$ cat config.mk
export PLATFORM = ihp-sg13g2
export DESIGN_NAME = pr_dec_seq
export DESIGN_NICKNAME = d
export VERILOG_FILES = /design/src/rtl/pr_dec_seq.sv
export SDC_FILE = /design/constraint.sdc
export NUM_CORES = 1
export LEC_CHECK = 0
export ABC_AREA = 1
export BUFFER_PORTS_ARGS = -buffer_cell sg13g2_buf_2
export CAP_MARGIN = 40
export CORE_AREA = 18 18 81 84
export CTS_CLUSTER_SIZE = 4
export DETAILED_ROUTE_END_ITERATION = 7
export DIE_AREA = 0 0 99 102
export PLACE_DENSITY = 0.47
export REMOVE_ABC_BUFFERS = 1
export SYNTH_ARGS = -nofsm -noshare
export SYNTH_HDL_FRONTEND = slang
export SYNTH_SLANG_ARGS = --single-unit
$ cat constraint.sdc
create_clock -name clk_i -period 0.95 [get_ports clk_i]
set_input_delay 0.095 -clock clk_i [delete_from_list [all_inputs] [get_ports clk_i]]
set_output_delay 0.095 -clock clk_i [all_outputs]
set_load 0.05 [all_outputs]
$ cat src/rtl/pr_dec_seq.sv
// Sequenced one-hot decoder: each accepted code drives a one-hot slot for HOLD cycles,
// with one pending code buffered. Define PR_DEC_SEQ_GAP_EN for a one-cycle gap between slots.
module pr_dec_seq #(
  parameter int unsigned SEL_W = 2,
  parameter int unsigned HOLD  = 4
) (
  input  logic                  clk_i,
  input  logic                  rst_i,
  input  logic                  in_valid_i,
  output logic                  in_ready_o,
  input  logic [SEL_W-1:0]      in_code_i,
  input  logic                  in_en_i,
  output logic [2**SEL_W-1:0]   y_o,
  output logic                  y_valid_o,
  output logic                  done_o,
  output logic                  busy_o
);

  localparam int unsigned CntW = $clog2(HOLD + 1);
  localparam logic [CntW-1:0] CntLoad = CntW'(HOLD - 1);

  typedef enum logic [1:0] {StIdle, StDrive, StGap} state_e;

`ifdef PR_DEC_SEQ_GAP_EN
  localparam state_e NextSlot = StGap;
`else
  localparam state_e NextSlot = StDrive;
`endif

  state_e           state_q, state_d;
  logic [CntW-1:0]  cnt_q, cnt_d;
  logic [SEL_W-1:0] code_q, code_d;
  logic             en_q, en_d;
  logic             pend_valid_q, pend_valid_d;
  logic [SEL_W-1:0] pend_code_q, pend_code_d;
  logic             pend_en_q, pend_en_d;
  logic             xfer;

  always_ff @(posedge clk_i) begin
    if (rst_i) begin
      state_q      <= StIdle;
      cnt_q        <= '0;
      code_q       <= '0;
      en_q         <= 1'b0;
      pend_valid_q <= 1'b0;
      pend_code_q  <= '0;
      pend_en_q    <= 1'b0;
    end else begin
      state_q      <= state_d;
      cnt_q        <= cnt_d;
      code_q       <= code_d;
      en_q         <= en_d;
      pend_valid_q <= pend_valid_d;
      pend_code_q  <= pend_code_d;
      pend_en_q    <= pend_en_d;
    end
  end

  assign xfer = in_valid_i && in_ready_o;

  always_comb begin
    state_d      = state_q;
    cnt_d        = cnt_q;
    code_d       = code_q;
    en_d         = en_q;
    pend_valid_d = pend_valid_q;
    pend_code_d  = pend_code_q;
    pend_en_d    = pend_en_q;
    unique case (state_q)
      StIdle: begin
        if (xfer) begin
          code_d  = in_code_i;
          en_d    = in_en_i;
          cnt_d   = CntLoad;
          state_d = StDrive;
        end
      end
      StDrive: begin
        if (cnt_q != '0) begin
          cnt_d = cnt_q - CntW'(1);
          if (xfer) begin
            pend_valid_d = 1'b1;
            pend_code_d  = in_code_i;
            pend_en_d    = in_en_i;
          end
        end else if (pend_valid_q) begin
          code_d       = pend_code_q;
          en_d         = pend_en_q;
          pend_valid_d = 1'b0;
          cnt_d        = CntLoad;
          state_d      = NextSlot;
        end else if (xfer) begin
          // Empty pending: the offered code bypasses straight into the drive register.
          code_d  = in_code_i;
          en_d    = in_en_i;
          cnt_d   = CntLoad;
          state_d = NextSlot;
        end else begin
          state_d = StIdle;
        end
      end
      StGap: begin
        // Drive register and counter were loaded on entry; only buffer new input here.
        state_d = StDrive;
        if (xfer) begin
          pend_valid_d = 1'b1;
          pend_code_d  = in_code_i;
          pend_en_d    = in_en_i;
        end
      end
      default: state_d = StIdle;
    endcase
  end

  always_comb begin
    y_o = '0;
    if (state_q == StDrive && en_q) begin
      y_o[code_q] = 1'b1;
    end
    in_ready_o = !pend_valid_q;
    y_valid_o  = (state_q == StDrive);
    done_o     = (state_q == StDrive) && (cnt_q == '0);
    busy_o     = (state_q != StIdle) || pend_valid_q;
  end

endmodule

## Word-level counts from Yosys, hierarchy flattened

Index checks and enable logic that the tools add are counted.

- Bits in registers: 12
- Input bits: 6
- Output and inout port bits: 8
- Logic and storage cells: 59

- $add $sub $neg: 1
- Order comparisons: 2
- Eq/ne operators: 5
- Muxes and demuxes: 29
- Reduce and logical (&&, ||, !) cells: 15

Operators by type and width:

| kind | count |
|---|---|
| $mux 2 | 7 |
| $mux 1 | 10 |
| $mux 3 | 3 |
| $pmux 2 s2 | 2 |
| $pmux 1 s2 | 3 |
| $pmux 2 s3 | 1 |
| $pmux 3 s2 | 1 |
| $reduce_and 2->1 | 3 |
| $reduce_bool 2->1 | 3 |
| $logic_and 1x1->1 | 4 |
| $mux 4 | 1 |
| $ne 2x2->1 const B | 2 |
| $logic_not 3->1 | 1 |
| $lt 2x3->1 const B | 1 |
| $reduce_bool 3->1 | 1 |
| $sub 3x1->3 const B | 1 |
| $demux 1 s2 | 1 |
| $eq 2x1->1 const B | 1 |
| $eq 2x2->1 const B | 1 |
| $ge 2x1->1 const B | 1 |
| $logic_not 2->1 | 1 |
| $ne 2x1->1 const B | 1 |
| $logic_not 1->1 | 1 |
| $logic_or 1x1->1 | 1 |

## Logic depth before layout (Yosys ltp)

Gate-level depths: netlist of run 1.

- Word-level depth: 6
- Depth in mapped cells: 7
- Depth with buffers taken out: 7

## Least setup slack after synthesis of run 1

No wires, ideal clock.

- Path kind: reg2out
- Start: register state_q[0]
- End: output y_o[3]
- Arrival time: 1191 ps
- Required time: 855 ps
- Path slack: -336 ps
- Cell stages (with the launch flop): 3
- Buffers on the path: 0
- Cells stage by stage: dfrbpq_1 inv_1 nor4_1

- Word-level cells in the longest chain between the ends: 3

Ends and longest elaborated chain:

| element | line | text |
|---|---|---|
| start: declaration | 30 | `state_e state_q, state_d;` |
| start signal: assignment | 41 | `state_q <= StIdle;` |
| start signal: assignment | 49 | `state_q <= state_d;` |
| $eq 2x1->1 | 117 | `if (state_q == StDrive && en_q) begin` |
| $logic_and 1x1->1 | 117 |  |
| $mux 4 | 117 |  |
| end: declaration | 13 | `output logic [2**SEL_W-1:0] y_o,` |

Every way passes these cells.

## Worst setup path in the final report of run 1

- Start: register state_q[0]
- End: output y_o[0]

The elaborated chain is that of the path after synthesis.

==> results.md, run 1 <==
- The run finished with clean final reports.
- The count of fill cells added during filler insertion is 290.
- The estimated wirelength of the detail-placed design is 1830 um.
- The gate count after technology mapping is 98.
- The overall power of the completed layout is 1.05 mW.
- The library cell contributing the largest single delay on the critical path is dfrbpq_2.
- For the worst setup path, the data arrival time is 0.82 ns.
- The starting utilization of the core area is 30.5%.
- The combined area of all synthesized cells is 1220 um^2.
- The number of warnings issued by yosys is 1.
- In this run the critical register-to-register path is captured at code_q[0]$_SDFFE_PP0P_.
- Across the routed clock network, the largest skew measured is 0.00546 ns.
- The number of port buffers is 13.
- Routability-driven placement finished with a final weighted congestion of 0.478.
- The worst hold path cell count is 2.
- The die extent in y is 102 um.
- In this run the cell area measured after placement is 1410 um^2.
- TritonCTS built the clock tree.
- Counting along the longest clock path gives a buffer depth of 2.
- In this run the standard cell core region covers 4010 um^2.
- Along the worst path, the maximum fanout reaches 5.
- The later-pin clock latency in the skew report is 0.17 ns.
- In this run, distinct cell masters in the synthesized netlist total 15.
- The floorplan step set the die width to 99 um.
- Counting flops and latches in the post-synthesis netlist gives 11.
- The number of hold violations in the final report is 0.
- Hold repair after CTS inserted 0 buffers.
- The reported leakage power is 156 nW.
- Cells with a size suffix above 1 make up 22.2% of the layout.
- The final hold slack is 0.0852 ns.
- The sequential cells in the finished layout cover a total of 541 um^2.
- Leaving out fill and tap cells, the most frequent cell in the layout is nand2_1.
- The number of max-fanout violations in the final report came to 0.
- The via count of the first global-routing pass is 699.
- The post-route minimum period is 0.915 ns.
- The required time at the endpoint of the critical path is 0.85 ns.
- After detailed routing, the average wire length per cell comes to 18.2 um.
- The first-pass GRT wire length is 4010 um.
- The largest net degree at the start of global routing is 9.
- Setup total negative slack on the finished layout was measured at 0 ns.
- The antenna diode count is 0.
- IR analysis of the VDD net gives a maximum drop of 4.91 mV.
- The number of nets in the final layout is 133.
- The type of element launching the critical path is a register.
- The number of cells in the finished layout apart from fillers is 126.
- The number of iterations in the first detailed-routing pass is 3.
- The power density over cell area is 700 nW/um^2.
- Summed over all layers, the routed wires come to 2300 um.
- The endpoint of the worst hold-timing path is cnt_q[2]$_SDFF_PP0_.
- The critical setup path kind is register to primary output.
- The worst flop-to-flop path startpoint is pend_valid_q$_SDFFE_PP0P_.
- The count of nets left with antenna violations once routing finished came out at 0.
- Buffers inserted during clock tree synthesis total 3.
- The post-CTS repair timing setup buffer count is 0.
- The via count is 665.
- On the worst path, the slowest cell contributes a delay of 0.23 ns.
- The number of H-tree branching levels is 1.
- The cell depth of the worst flop-to-flop path is 5.
- The worst max-slew margin expressed relative to the limit is 93.6%.
- The multi-input combinational cells in the finished layout cover a total of 588 um^2.
- For this run, design rule violations remaining after detail routing come to 0.
- Global routing consumed, over all layers together, 3.64% of the routing resources.
- The signal on the critical path passes through inv_2, nor4_1, buf_2.
- The count of maximum capacitance violations is 0.
- The tree is rooted in a buf_2.
- The sum of overflow across all layers after global routing is 0.
- In this run the most critical hold path is launched from rst_i.
- The post-synthesis to final-layout area growth is 22.7%.
- Setup violations remaining at the end of the flow were counted as 0.
- The final number of max-transition violations is 0.
- The total number of tap cells is 0.
- The endpoint kind of the worst setup timing path is a primary output.
- Setup repair after global routing could not meet its margin everywhere.
- The number of instances in the placed design is 122.
- The count of boundary I/O pins is 14.
- The total die area is 10100 um^2.
- The clock net sink count is 11.
- In this run, post-CTS repair resized a total of 6 instances.
- The number of antenna violations at the first check in global routing was 0.
- The iteration-0 DRC count of the detailed router is 47.
- The total non-filler cell area in the finished layout is 1500 um^2.
- The top cell types in the final layout, fill and taps aside, are nand2_1, nor2_1, inv_1.
- After clock tree synthesis, the clock-pin slew on the worst setup and hold paths is 0.07 ns.
- The proportion of synthesized chip area in sequential cells is 44.1%.
- The slack of the worst reg-to-reg path is 0.15 ns.
- The count of buffer and inverter cells on the critical path is 2.
- The kind of cell with the highest combined delay along the critical path is buffers and inverters.
- The highest clock rate is 1.09 GHz.
- The initialized floorplan defines 17 standard-cell rows.
- The via-per-instance ratio is 5.28.
- The share of the clock period used by the worst path after layout is 96.4%.
- The min-delay analysis places its worst path in the category primary input to register.
- The slew at the pin with the worst max-slew slack is 0.161 ns.
- The average size of a mapped cell is 12.5 um^2.
[state kept, by name, summed over array words and instances (netlist names)]
| name | count |
|---|---|
| pend_valid_q | 1 |
| en_q | 1 |
| state_q | 1 |
| pend_en_q | 1 |
| code_q | 2 |
| cnt_q | 3 |
| pend_code_q | 2 |
[worst max-delay path by stage]
stage	from	endpoint	slack, ns	depth (start not counted)
after floorplan	state_q[0]$_SDFFE_PP0P_	y_o[3]	-0.44	2
after global placement	state_q[0]$_SDFFE_PP0P_	pend_code_q[1]$_SDFFE_PP0P_	0.14	5
after detailed placement	state_q[0]$_SDFFE_PP0P_	pend_code_q[0]$_SDFFE_PP0P_	0.13	5
after CTS	cnt_q[0]$_SDFF_PP0_	done_o	0.01	4
after global routing	en_q$_SDFFE_PP0P_	y_o[0]	-0.05	3
final	state_q[0]$_SDFFE_PP0P_	y_o[0]	0.03	3
[cells in the mapped netlist]
cell type  number  area [um^2]
nand2_1        22          160
nor2_1         18          131
inv_1          16         87.1
dfrbpq_1       11          539
a21oi_1         7         63.5
nand3_1         7         63.5
nor4_1          5         54.4
nand2_2         3         32.7
nand2b_1        2         18.1
nor2_2          2         21.8
buf_4           1         14.5
inv_2           1         7.26
nand3b_1        1         12.7
nor3_1          1         9.07
tiehi           1         7.26
[through the flow]
stage | worst slack, ns | utilization (%)
floorplan | -0.437 | -
global placement | 0.142 | 35.2
detailed placement | 0.132 | 35.2
CTS | 0.0100 | 36.9
global route | -0.0475 | 37.4
finish | 0.0347 | 37.4
[layout make-up]
class	count	share of cell area, %
multi-input combinational	68	39.2
clock inverter	1	0.363
sequential	11	36.1
tie	11	5.33
inverter	17	6.54
clock buffer	3	1.82
timing repair buffer	15	10.7
[logic make-up (layout without fill, tap and decap cells)]
group / Yosys count / count (layout) / synth area share [%]
DFF: 11 / 11 / 44.1
buffers and inverters: 18 / 36 / 8.92
and+or+nand+nor: 61 / 61 / 41.2
AOI/OAI and AO/OA: 7 / 7 / 5.20
other: 1 / 11 / 0.594
[worst reg2reg max path: cells and delay by family, from the launching register on]
kind / cells / stage delay (ns)
and+or+nand+nor: 3 / 0.23
buffers and inverters: 1 / 0.08
DFF: 1 / 0.27
AOI/OAI and AO/OA: 1 / 0.10
[layer usage]
layer	wire length (um)	GRT usage (%)	vias to the layer above	share of wire, %
Metal1	-	-	358	-
Metal2	1160	9.07	303	51
Metal3	1120	5.80	4	49
Metal4	18	0	0	0.78
Metal5	0	0	-	0
[power breakdown]
group	switching, mW	internal (mW)
registers	0.0226	0.668
logic	0.126	0.0638
clock network	0.103	0.0665
total	0.252	0.798
(Power assumes the default switching activity.)
==> run 2: changes to the inputs <==
==> constraint.sdc (replaced) <==
create_clock -name clk_i -period 0.95 [get_ports clk_i]
set_input_delay 0.0475 -clock clk_i [delete_from_list [all_inputs] [get_ports clk_i]]
set_output_delay 0.0475 -clock clk_i [all_outputs]
set_load 0.05 [all_outputs]
==> results.md, run 2 (synthesized netlist as in run 1, its figures left out) <==
- The total number of tap cells came to 0 (unchanged).
- The first-pass GRT wire length is 3890 um (-3.0%).
- The overall power of the completed layout was 1.05 mW (-0.43%).
- The count of buffer and inverter cells on the critical path is 2 (unchanged).
- The startpoint identified for the worst hold timing path is rst_i.
- The net load switching power is 0.246 mW (-2.3%).
- The number of nets with antenna violations after detailed routing is 0 (unchanged).
- The cell depth of the worst flop-to-flop path is 5 (unchanged).
- In the final layout, the registers with the most flip-flops are cnt_q (3), code_q (2), pend_code_q (2).
- The proportion of total power due to net switching is 23.5% (-0.44 points).
- The die outline width is 99 um (unchanged).
- The starting utilization of the core area is 30.5% (unchanged).
- The routed length on Metal2 was 1120 um (-3.9%).
- The worst voltage drop across the vdd grid is 4.01 mV (-18%).
- Broken down by cell family, the worst path's largest delay share belongs to simple AND/OR/NAND/NOR gates.
- The standard cell area after detailed placement came to 1410 um^2 (unchanged).
- The worst flop-to-flop path startpoint is pend_valid_q$_SDFFE_PP0P_.
- The slack of the worst reg-to-reg path is 0.15 ns (about the same).
- The number of rows created at floorplan is 17 (unchanged).
- The final core utilization is 37.5% (+0.14 points).
- The reported leakage power is 155 nW (-0.50%).
- The flow ran to the end, and the final reports show no timing, DRC or antenna violations.
- The clock net sink count is 11 (unchanged).
- The share of cells above drive strength 1 is 21.3% (-0.96 points).
- The post-route minimum period is 0.906 ns (-0.00938 ns).
- The combinational share of power is 18.1% (about the same).
- The clock transition time at the flip-flop clock pins of the worst setup and hold paths was 0.06 ns (about the same).
- The clock skew is 0.00430 ns (-0.00116 ns).
- The number of instances in the placed design is 122 (unchanged).
- The area of the placeable core was 4010 um^2 (unchanged).
- TritonCTS built the clock tree.
- The number of nets in the final layout is 134 (+0.75%).
- The worst max-slew margin expressed relative to the limit is 94.5% (+0.96 points).
- The slew at the pin with the worst max-slew slack is 0.137 ns (-0.0239 ns).
- The Metal4 layer wire length in the routed design was 49 um (+170%).
- The via-per-instance ratio was 5.02 (-4.8%).
- The total die area is 10100 um^2 (unchanged).
- The largest net degree at the start of global routing was 9 (unchanged).
- Counting flops per register, the top entry is cnt_q.
- The combined global-route utilization of all metal layers is 3.53% (-0.11 points).
- The number of iterations in the first detailed-routing pass is 4 (+1).
- Leaving out fill and tap cells, the most frequent cell in the layout is nand2_1.
- The number of port buffers was 13 (unchanged).
- The die extent in y is 102 um (unchanged).
- The maximum number of buffers from clock root to sink is 2 (unchanged).
- The worst register-to-register path ends at code_q[1]$_SDFFE_PP0P_.
- The highest clock rate is 1.10 GHz (+1.0%).
- The detail-routed net length per standard cell is 17.3 um (-5.1%).
- The number of hold violations in the final report was 0 (unchanged).
- The path type of the worst min-delay path is primary input to register.
- The remaining routing DRC violations is 0 (unchanged).
- The required time at the endpoint of the critical path is 0.90 ns (+0.05 ns).
- The number of cells in the finished layout apart from fillers came to 127 (+0.79%).
- The worst hold path cell count is 2 (unchanged).
- The number of flip-flops in the largest register came to 3 (unchanged).
- The number of antenna violations at the first check in global routing is 0 (unchanged).
- The library cell contributing the largest single delay on the critical path is dfrbpq_1.
- The via count of the first global-routing pass is 695 (-0.57%).
- The final number of max-transition violations was 0 (unchanged).
- The path with the worst hold slack has its endpoint at state_q[0]$_SDFFE_PP0P_.
- The final wirelength is 2200 um (-4.4%).
- The sequential power share came to 65.9% (about the same).
- The critical path's largest stage delay is 0.21 ns (-0.02 ns).
- The number of max-fanout violations in the final report is 0 (unchanged).
- The number of H-tree branching levels came to 1 (unchanged).
- The routability-driven placement congestion ratio is 0.478 (+0.17%).
- The critical path data arrival time came to 0.86 ns (+0.04 ns).
- The fraction of power consumed by the clock network is 15.9% (-0.2 points).
- Walking the worst path, the cells encountered are nor2_2, nand3_1, inv_1, buf_8.
- The type of element launching the critical path is a register.
- The final-report setup violation count is 0 (unchanged).
- The critical setup path kind is register to primary output.
- The later-pin clock latency in the skew report is 0.17 ns (about the same).
- The power density over cell area is 695 nW/um^2 (-0.79%).
- The worst setup path is captured at a primary output.
- The total non-filler cell area in the finished layout is 1500 um^2 (+0.36%).
- The internal power consumption is 0.799 mW (+0.15%).
- The sum of overflow across all layers after global routing came to 0 (unchanged).
- The cell count along the critical path is 4 (+1).
- The share of the clock period used by the worst path after layout is 95.4% (-0.99 points).
- The estimated wirelength of the detail-placed design is 1770 um (-3.6%).
- The biggest fanout along the worst timing path is 4 (-1).
- In the layout the commonest cells are nand2_1, nor2_1, inv_1.
- The iteration-0 DRC count of the detailed router is 37 (-21%).
- The antenna diode count is 0 (unchanged).
- The routed length on Metal3 is 1030 um (-7.7%).
- The count of boundary I/O pins is 14 (unchanged).
- The clock root buffer is buf_2.
- The count of maximum capacitance violations was 0 (unchanged).
- The post-synthesis to final-layout area growth is 23.2%.
- The final hold slack is 0.0360 ns (-0.0492 ns).
- The via count came to 638 (-4.1%).
- The CTS buffer count is 3 (unchanged).
run 2: cell types whose count changed in the layout (fill, tap and decap cells not counted):
| cell | delta |
|---|---|
| inv_2 | -1 |
| inv_1 | +1 |
| buf_1 | +1 |
run 2: worst register-to-register path, stage by stage (launching register included):
cell and delay (ns):
dfrbpq_1 0.27, inv_1 0.08, nand2_2 0.07, nand2_1 0.13, a21oi_1 0.10, nor2_1 0.04
run 2: power by group through the flow:
| stage | registers [mW] | clock network (mW) | logic, mW |
|---|---|---|---|
| detailed placement | 0.700 | 0 | 0.178 |
| global route | 0.692 | 0.198 | 0.217 |
| CTS | 0.686 | 0.178 | 0.179 |
| global placement | 0.699 | 0 | 0.179 |
| finish | 0.689 | 0.167 | 0.189 |
| floorplan | 0.704 | 0 | 0.120 |
run 2: final cells by class:
| class | count | area, um^2 |
|---|---|---|
| Clock buffer | 3 | 27.2 |
| Clock inverter | 1 | 5.44 |
| Fill cell | 289 | 2510 |
| Inverter | 17 | 96.2 |
| Multi-Input combinational cell | 68 | 588 |
| Sequential cell | 11 | 541 |
| Tie cell | 11 | 79.8 |
| Timing Repair Buffer | 16 | 167 |
run 2: worst max path at each step:
stage / from / slack (ns) / endpoint
after floorplan: state_q[0]$_SDFFE_PP0P_ / -0.39 / y_o[3]
after global placement: state_q[0]$_SDFFE_PP0P_ / 0.15 / pend_en_q$_SDFFE_PP0P_
after detailed placement: state_q[0]$_SDFFE_PP0P_ / 0.15 / pend_code_q[0]$_SDFFE_PP0P_
after CTS: state_q[0]$_SDFFE_PP0P_ / 0.02 / y_o[1]
after global routing: cnt_q[0]$_SDFF_PP0_ / -0.02 / done_o
final: cnt_q[0]$_SDFF_PP0_ / 0.04 / done_o
run 2: routing by layer:
layer	vias up	GRT usage (%)	part of all wire, %
Metal5	-	0	0
Metal1	359	-	-
Metal3	8	5.72	47
Metal4	0	0	2.2
Metal2	271	8.65	51
run 2: timing repair:
| item | 4_1_cts | 5_1_grt |
|---|---|---|
| gates resized for setup | 0 | 8 |
| setup buffers | 0 | 1 |
| endpoints found under the setup margin | 0 | 5 |
| hold buffers | 0 | 0 |
run 2: stage by stage:
step	setup TNS [ns]	setup WS, ns
after floorplan	-1.67	-0.390
after global placement	0	0.153
after detailed placement	0	0.150
after CTS	0	0.0151
after global routing	-0.0281	-0.0194
final	0	0.0440
==> run 3: changes to the inputs <==
Clock period 0.95 ns to 1.1 ns, I/O delays scaled along.
==> results.md, run 3 (synthesized netlist as in run 1, its figures left out) <==
- The via count is 655 (+2.7%).
- The final number of max-transition violations is 0 (unchanged).
- The number of port buffers came to 13 (unchanged).
- The number of hold violations in the final report is 0 (unchanged).
- The critical path data arrival time is 0.88 ns (+0.02 ns).
- The post-synthesis to final-layout area growth is 17.8%.
- The critical path's largest stage delay is 0.25 ns (+0.04 ns).
- The endpoint of the lowest-slack register-to-register path is cnt_q[2]$_SDFF_PP0_.
- The die outline width came to 99 um (unchanged).
- The path type of the worst min-delay path is primary input to register.
- The first-pass GRT wire length came to 3730 um (-4.1%).
- The worst max-slew margin expressed relative to the limit came to 93.6% (-0.91 points).
- The overall power of the completed layout is 0.892 mW (-15%).
- The share of the clock period used by the worst path after layout is 85.0%.
- The combined global-route utilization of all metal layers is 3.45% (-0.073 points).
- The detail-routed net length per standard cell is 17.7 um (+2.1%).
- The run finished with clean final reports.
- The worst voltage drop across the vdd grid is 2.35 mV (-41%).
- The worst setup path is launched from a register.
- CTS placed an instance of buf_2 at the clock tree root.
- The routability-driven placement congestion ratio is 0.478 (unchanged).
- The number of nets with antenna violations after detailed routing was 0 (unchanged).
- The most common library cell in the layout ignoring fill and taps is nand2_1.
- Ranked by flip-flop count, first place goes to cnt_q.
- The count of maximum capacitance violations is 0 (unchanged).
- The clock transition time at the flip-flop clock pins of the worst setup and hold paths is 0.08 ns (+0.02 ns).
- The number of nets in the final layout is 132 (-1.5%).
- The share of cells above drive strength 1 came to 18.4% (-2.9 points).
- The final wirelength is 2210 um (+0.46%).
- The number of max-fanout violations in the final report is 0 (unchanged).
- The worst setup path is of the register to primary output kind.
- The total number of tap cells came to 0 (unchanged).
- The cell family with the largest share of critical-path delay is buffers and inverters.
- STA classifies the critical path endpoint as a primary output.
- The remaining routing DRC violations is 0 (unchanged).
- The slack of the worst reg-to-reg path is 0.26 ns (+0.11 ns).
- The via-per-instance ratio is 5.24 (+4.3%).
- The number of rows created at floorplan came to 17 (unchanged).
- The number of iterations in the first detailed-routing pass came to 4 (unchanged).
- The slew at the pin with the worst max-slew slack is 0.160 ns (+0.0228 ns).
- The library cell contributing the largest single delay on the critical path is dfrbpq_2.
- The pre-CTS worst setup slack is 0.251 ns (+0.102 ns).
- The area of the placeable core is 4010 um^2 (unchanged).
- The biggest fanout along the worst timing path was 8 (+4).
- The final-report setup violation count was 0 (unchanged).
- The iteration-0 DRC count of the detailed router is 40 (+8.1%).
- The total die area is 10100 um^2 (unchanged).
- The worst hold path cell count is 2 (unchanged).
- The top cell types in the final layout, fill and taps aside, are nand2_1, nor2_1, inv_1.
- The worst flop-to-flop path startpoint is pend_valid_q$_SDFFE_PP0P_.
- The number of antenna violations at the first check in global routing was 0 (unchanged).
- The count of fill cells added during filler insertion is 297 (+2.8%).
- The post-route minimum period is 0.935 ns.
- The number of instances in the placed design was 121 (-0.82%).
- Setup repair after global routing left no endpoint under its margin.
- The number of flip-flops in the largest register is 3 (unchanged).
- The via count of the first global-routing pass came to 688 (-1.0%).
- The clock net sink count is 11 (unchanged).
- The startpoint identified for the worst hold timing path is rst_i.
- The number of cells in the finished layout apart from fillers came to 125 (-1.6%).
- The power density over cell area is 620 nW/um^2 (-11%).
- In the final layout, the registers with the most flip-flops are cnt_q (3), code_q (2), pend_code_q (2).
- The later-pin clock latency in the skew report was 0.17 ns (about the same).
- The antenna diode count was 0 (unchanged).
- The sum of overflow across all layers after global routing was 0 (unchanged).
- The starting utilization of the core area came to 30.5% (unchanged).
- The final hold slack is 0.0284 ns (-0.00759 ns).
- The number of hold-repair buffers added at the cts stage is 0 (unchanged).
- The CTS buffer count is 3 (unchanged).
- For this run, the top clock speed supported by timing is 1.07 GHz.
- The cell depth of the worst flop-to-flop path is 4 (-1).
- The count of boundary I/O pins is 14 (unchanged).
- The required time at the endpoint of the critical path is 1.04 ns (+0.14 ns).
- The worst hold path terminates at state_q[0]$_SDFFE_PP0P_.
- The largest net degree at the start of global routing came to 9 (unchanged).
- The clock skew came to 0.0109 ns (+0.00661 ns).
- The estimated wirelength of the detail-placed design was 1780 um (+0.79%).
- The maximum number of buffers from clock root to sink was 2 (unchanged).
- The number of H-tree branching levels is 1 (unchanged).
- The count of buffer and inverter cells on the critical path came to 2 (unchanged).
- The total non-filler cell area in the finished layout came to 1440 um^2 (-4.3%).
- The standard cell area after detailed placement was 1400 um^2 (-0.64%).
- The critical path goes through inv_1, nor4_1, buf_2.
- The die extent in y is 102 um (unchanged).
- The reported leakage power is 159 nW (+2.1%).
- The worst setup slack after layout is 0.165 ns (+0.120 ns).
- The CTS tree is built.
run 3: cell count changes in the layout (fill, tap and decap cells not counted), sizes merged:
| cell | before | now |
|---|---|---|
| buf | 19 | 17 |
run 3: layout make-up:
| cell class | count | area [um^2] | area share (%) |
|---|---|---|---|
| Inverter | 17 | 94.3 | 6.56 |
| Sequential cell | 11 | 541 | 37.6 |
| Timing Repair Buffer | 14 | 125 | 8.70 |
| Clock buffer | 3 | 27.2 | 1.89 |
| Multi-Input combinational cell | 68 | 566 | 39.3 |
| Tie cell | 11 | 79.8 | 5.55 |
| Clock inverter | 1 | 5.44 | 0.378 |
run 3: metal layers:
layer / vias up / track usage [%] / wire, um
Metal2: 287 / 8.46 / 1120
Metal5: - / 0 / 0
Metal3: 14 / 5.61 / 1040
Metal4: 0 / 0 / 52
Metal1: 354 / - / -
run 3: what timing repair did:
item,CTS,global route
setup buffers,0,0
hold endpoints to repair,0,0
gates resized for setup,0,1
endpoints found under the setup margin,0,3
run 3: per-stage QoR:
step                      utilization (%)  TNS (ns)
after detailed placement             35.0         0
after global routing                 35.9         0
after CTS                            35.8         0
after global placement               35.0         0
after floorplan                         -    -0.964
final                                35.9         0
run 3: how the worst max path moves through the flow:
stage / start / end / cells after the start
6_report: state_q[0]$_SDFFE_PP0P_ / y_o[0] / 3
5_1_grt: state_q[0]$_SDFFE_PP0P_ / y_o[0] / 3
4_1_cts: state_q[0]$_SDFFE_PP0P_ / y_o[0] / 3
3_5_place_dp: state_q[0]$_SDFFE_PP0P_ / code_q[0]$_SDFFE_PP0P_ / 5
3_3_place_gp: pend_valid_q$_SDFFE_PP0P_ / cnt_q[1]$_SDFF_PP0_ / 5
2_1_floorplan: state_q[0]$_SDFFE_PP0P_ / y_o[3] / 2
run 3: report_power, final:
| part | internal (mW) | switching, mW | total, mW |
|---|---|---|---|
| Combinational | 0.0481 | 0.102 | 0.150 |
| Sequential | 0.577 | 0.0191 | 0.596 |
| Clock | 0.0575 | 0.0890 | 0.147 |
run 3: worst reg2reg max path, delay by kind of cell (launching register included):
kind / cells / stage delay, ns
simple gates: 4 / 0.42
flops: 1 / 0.28
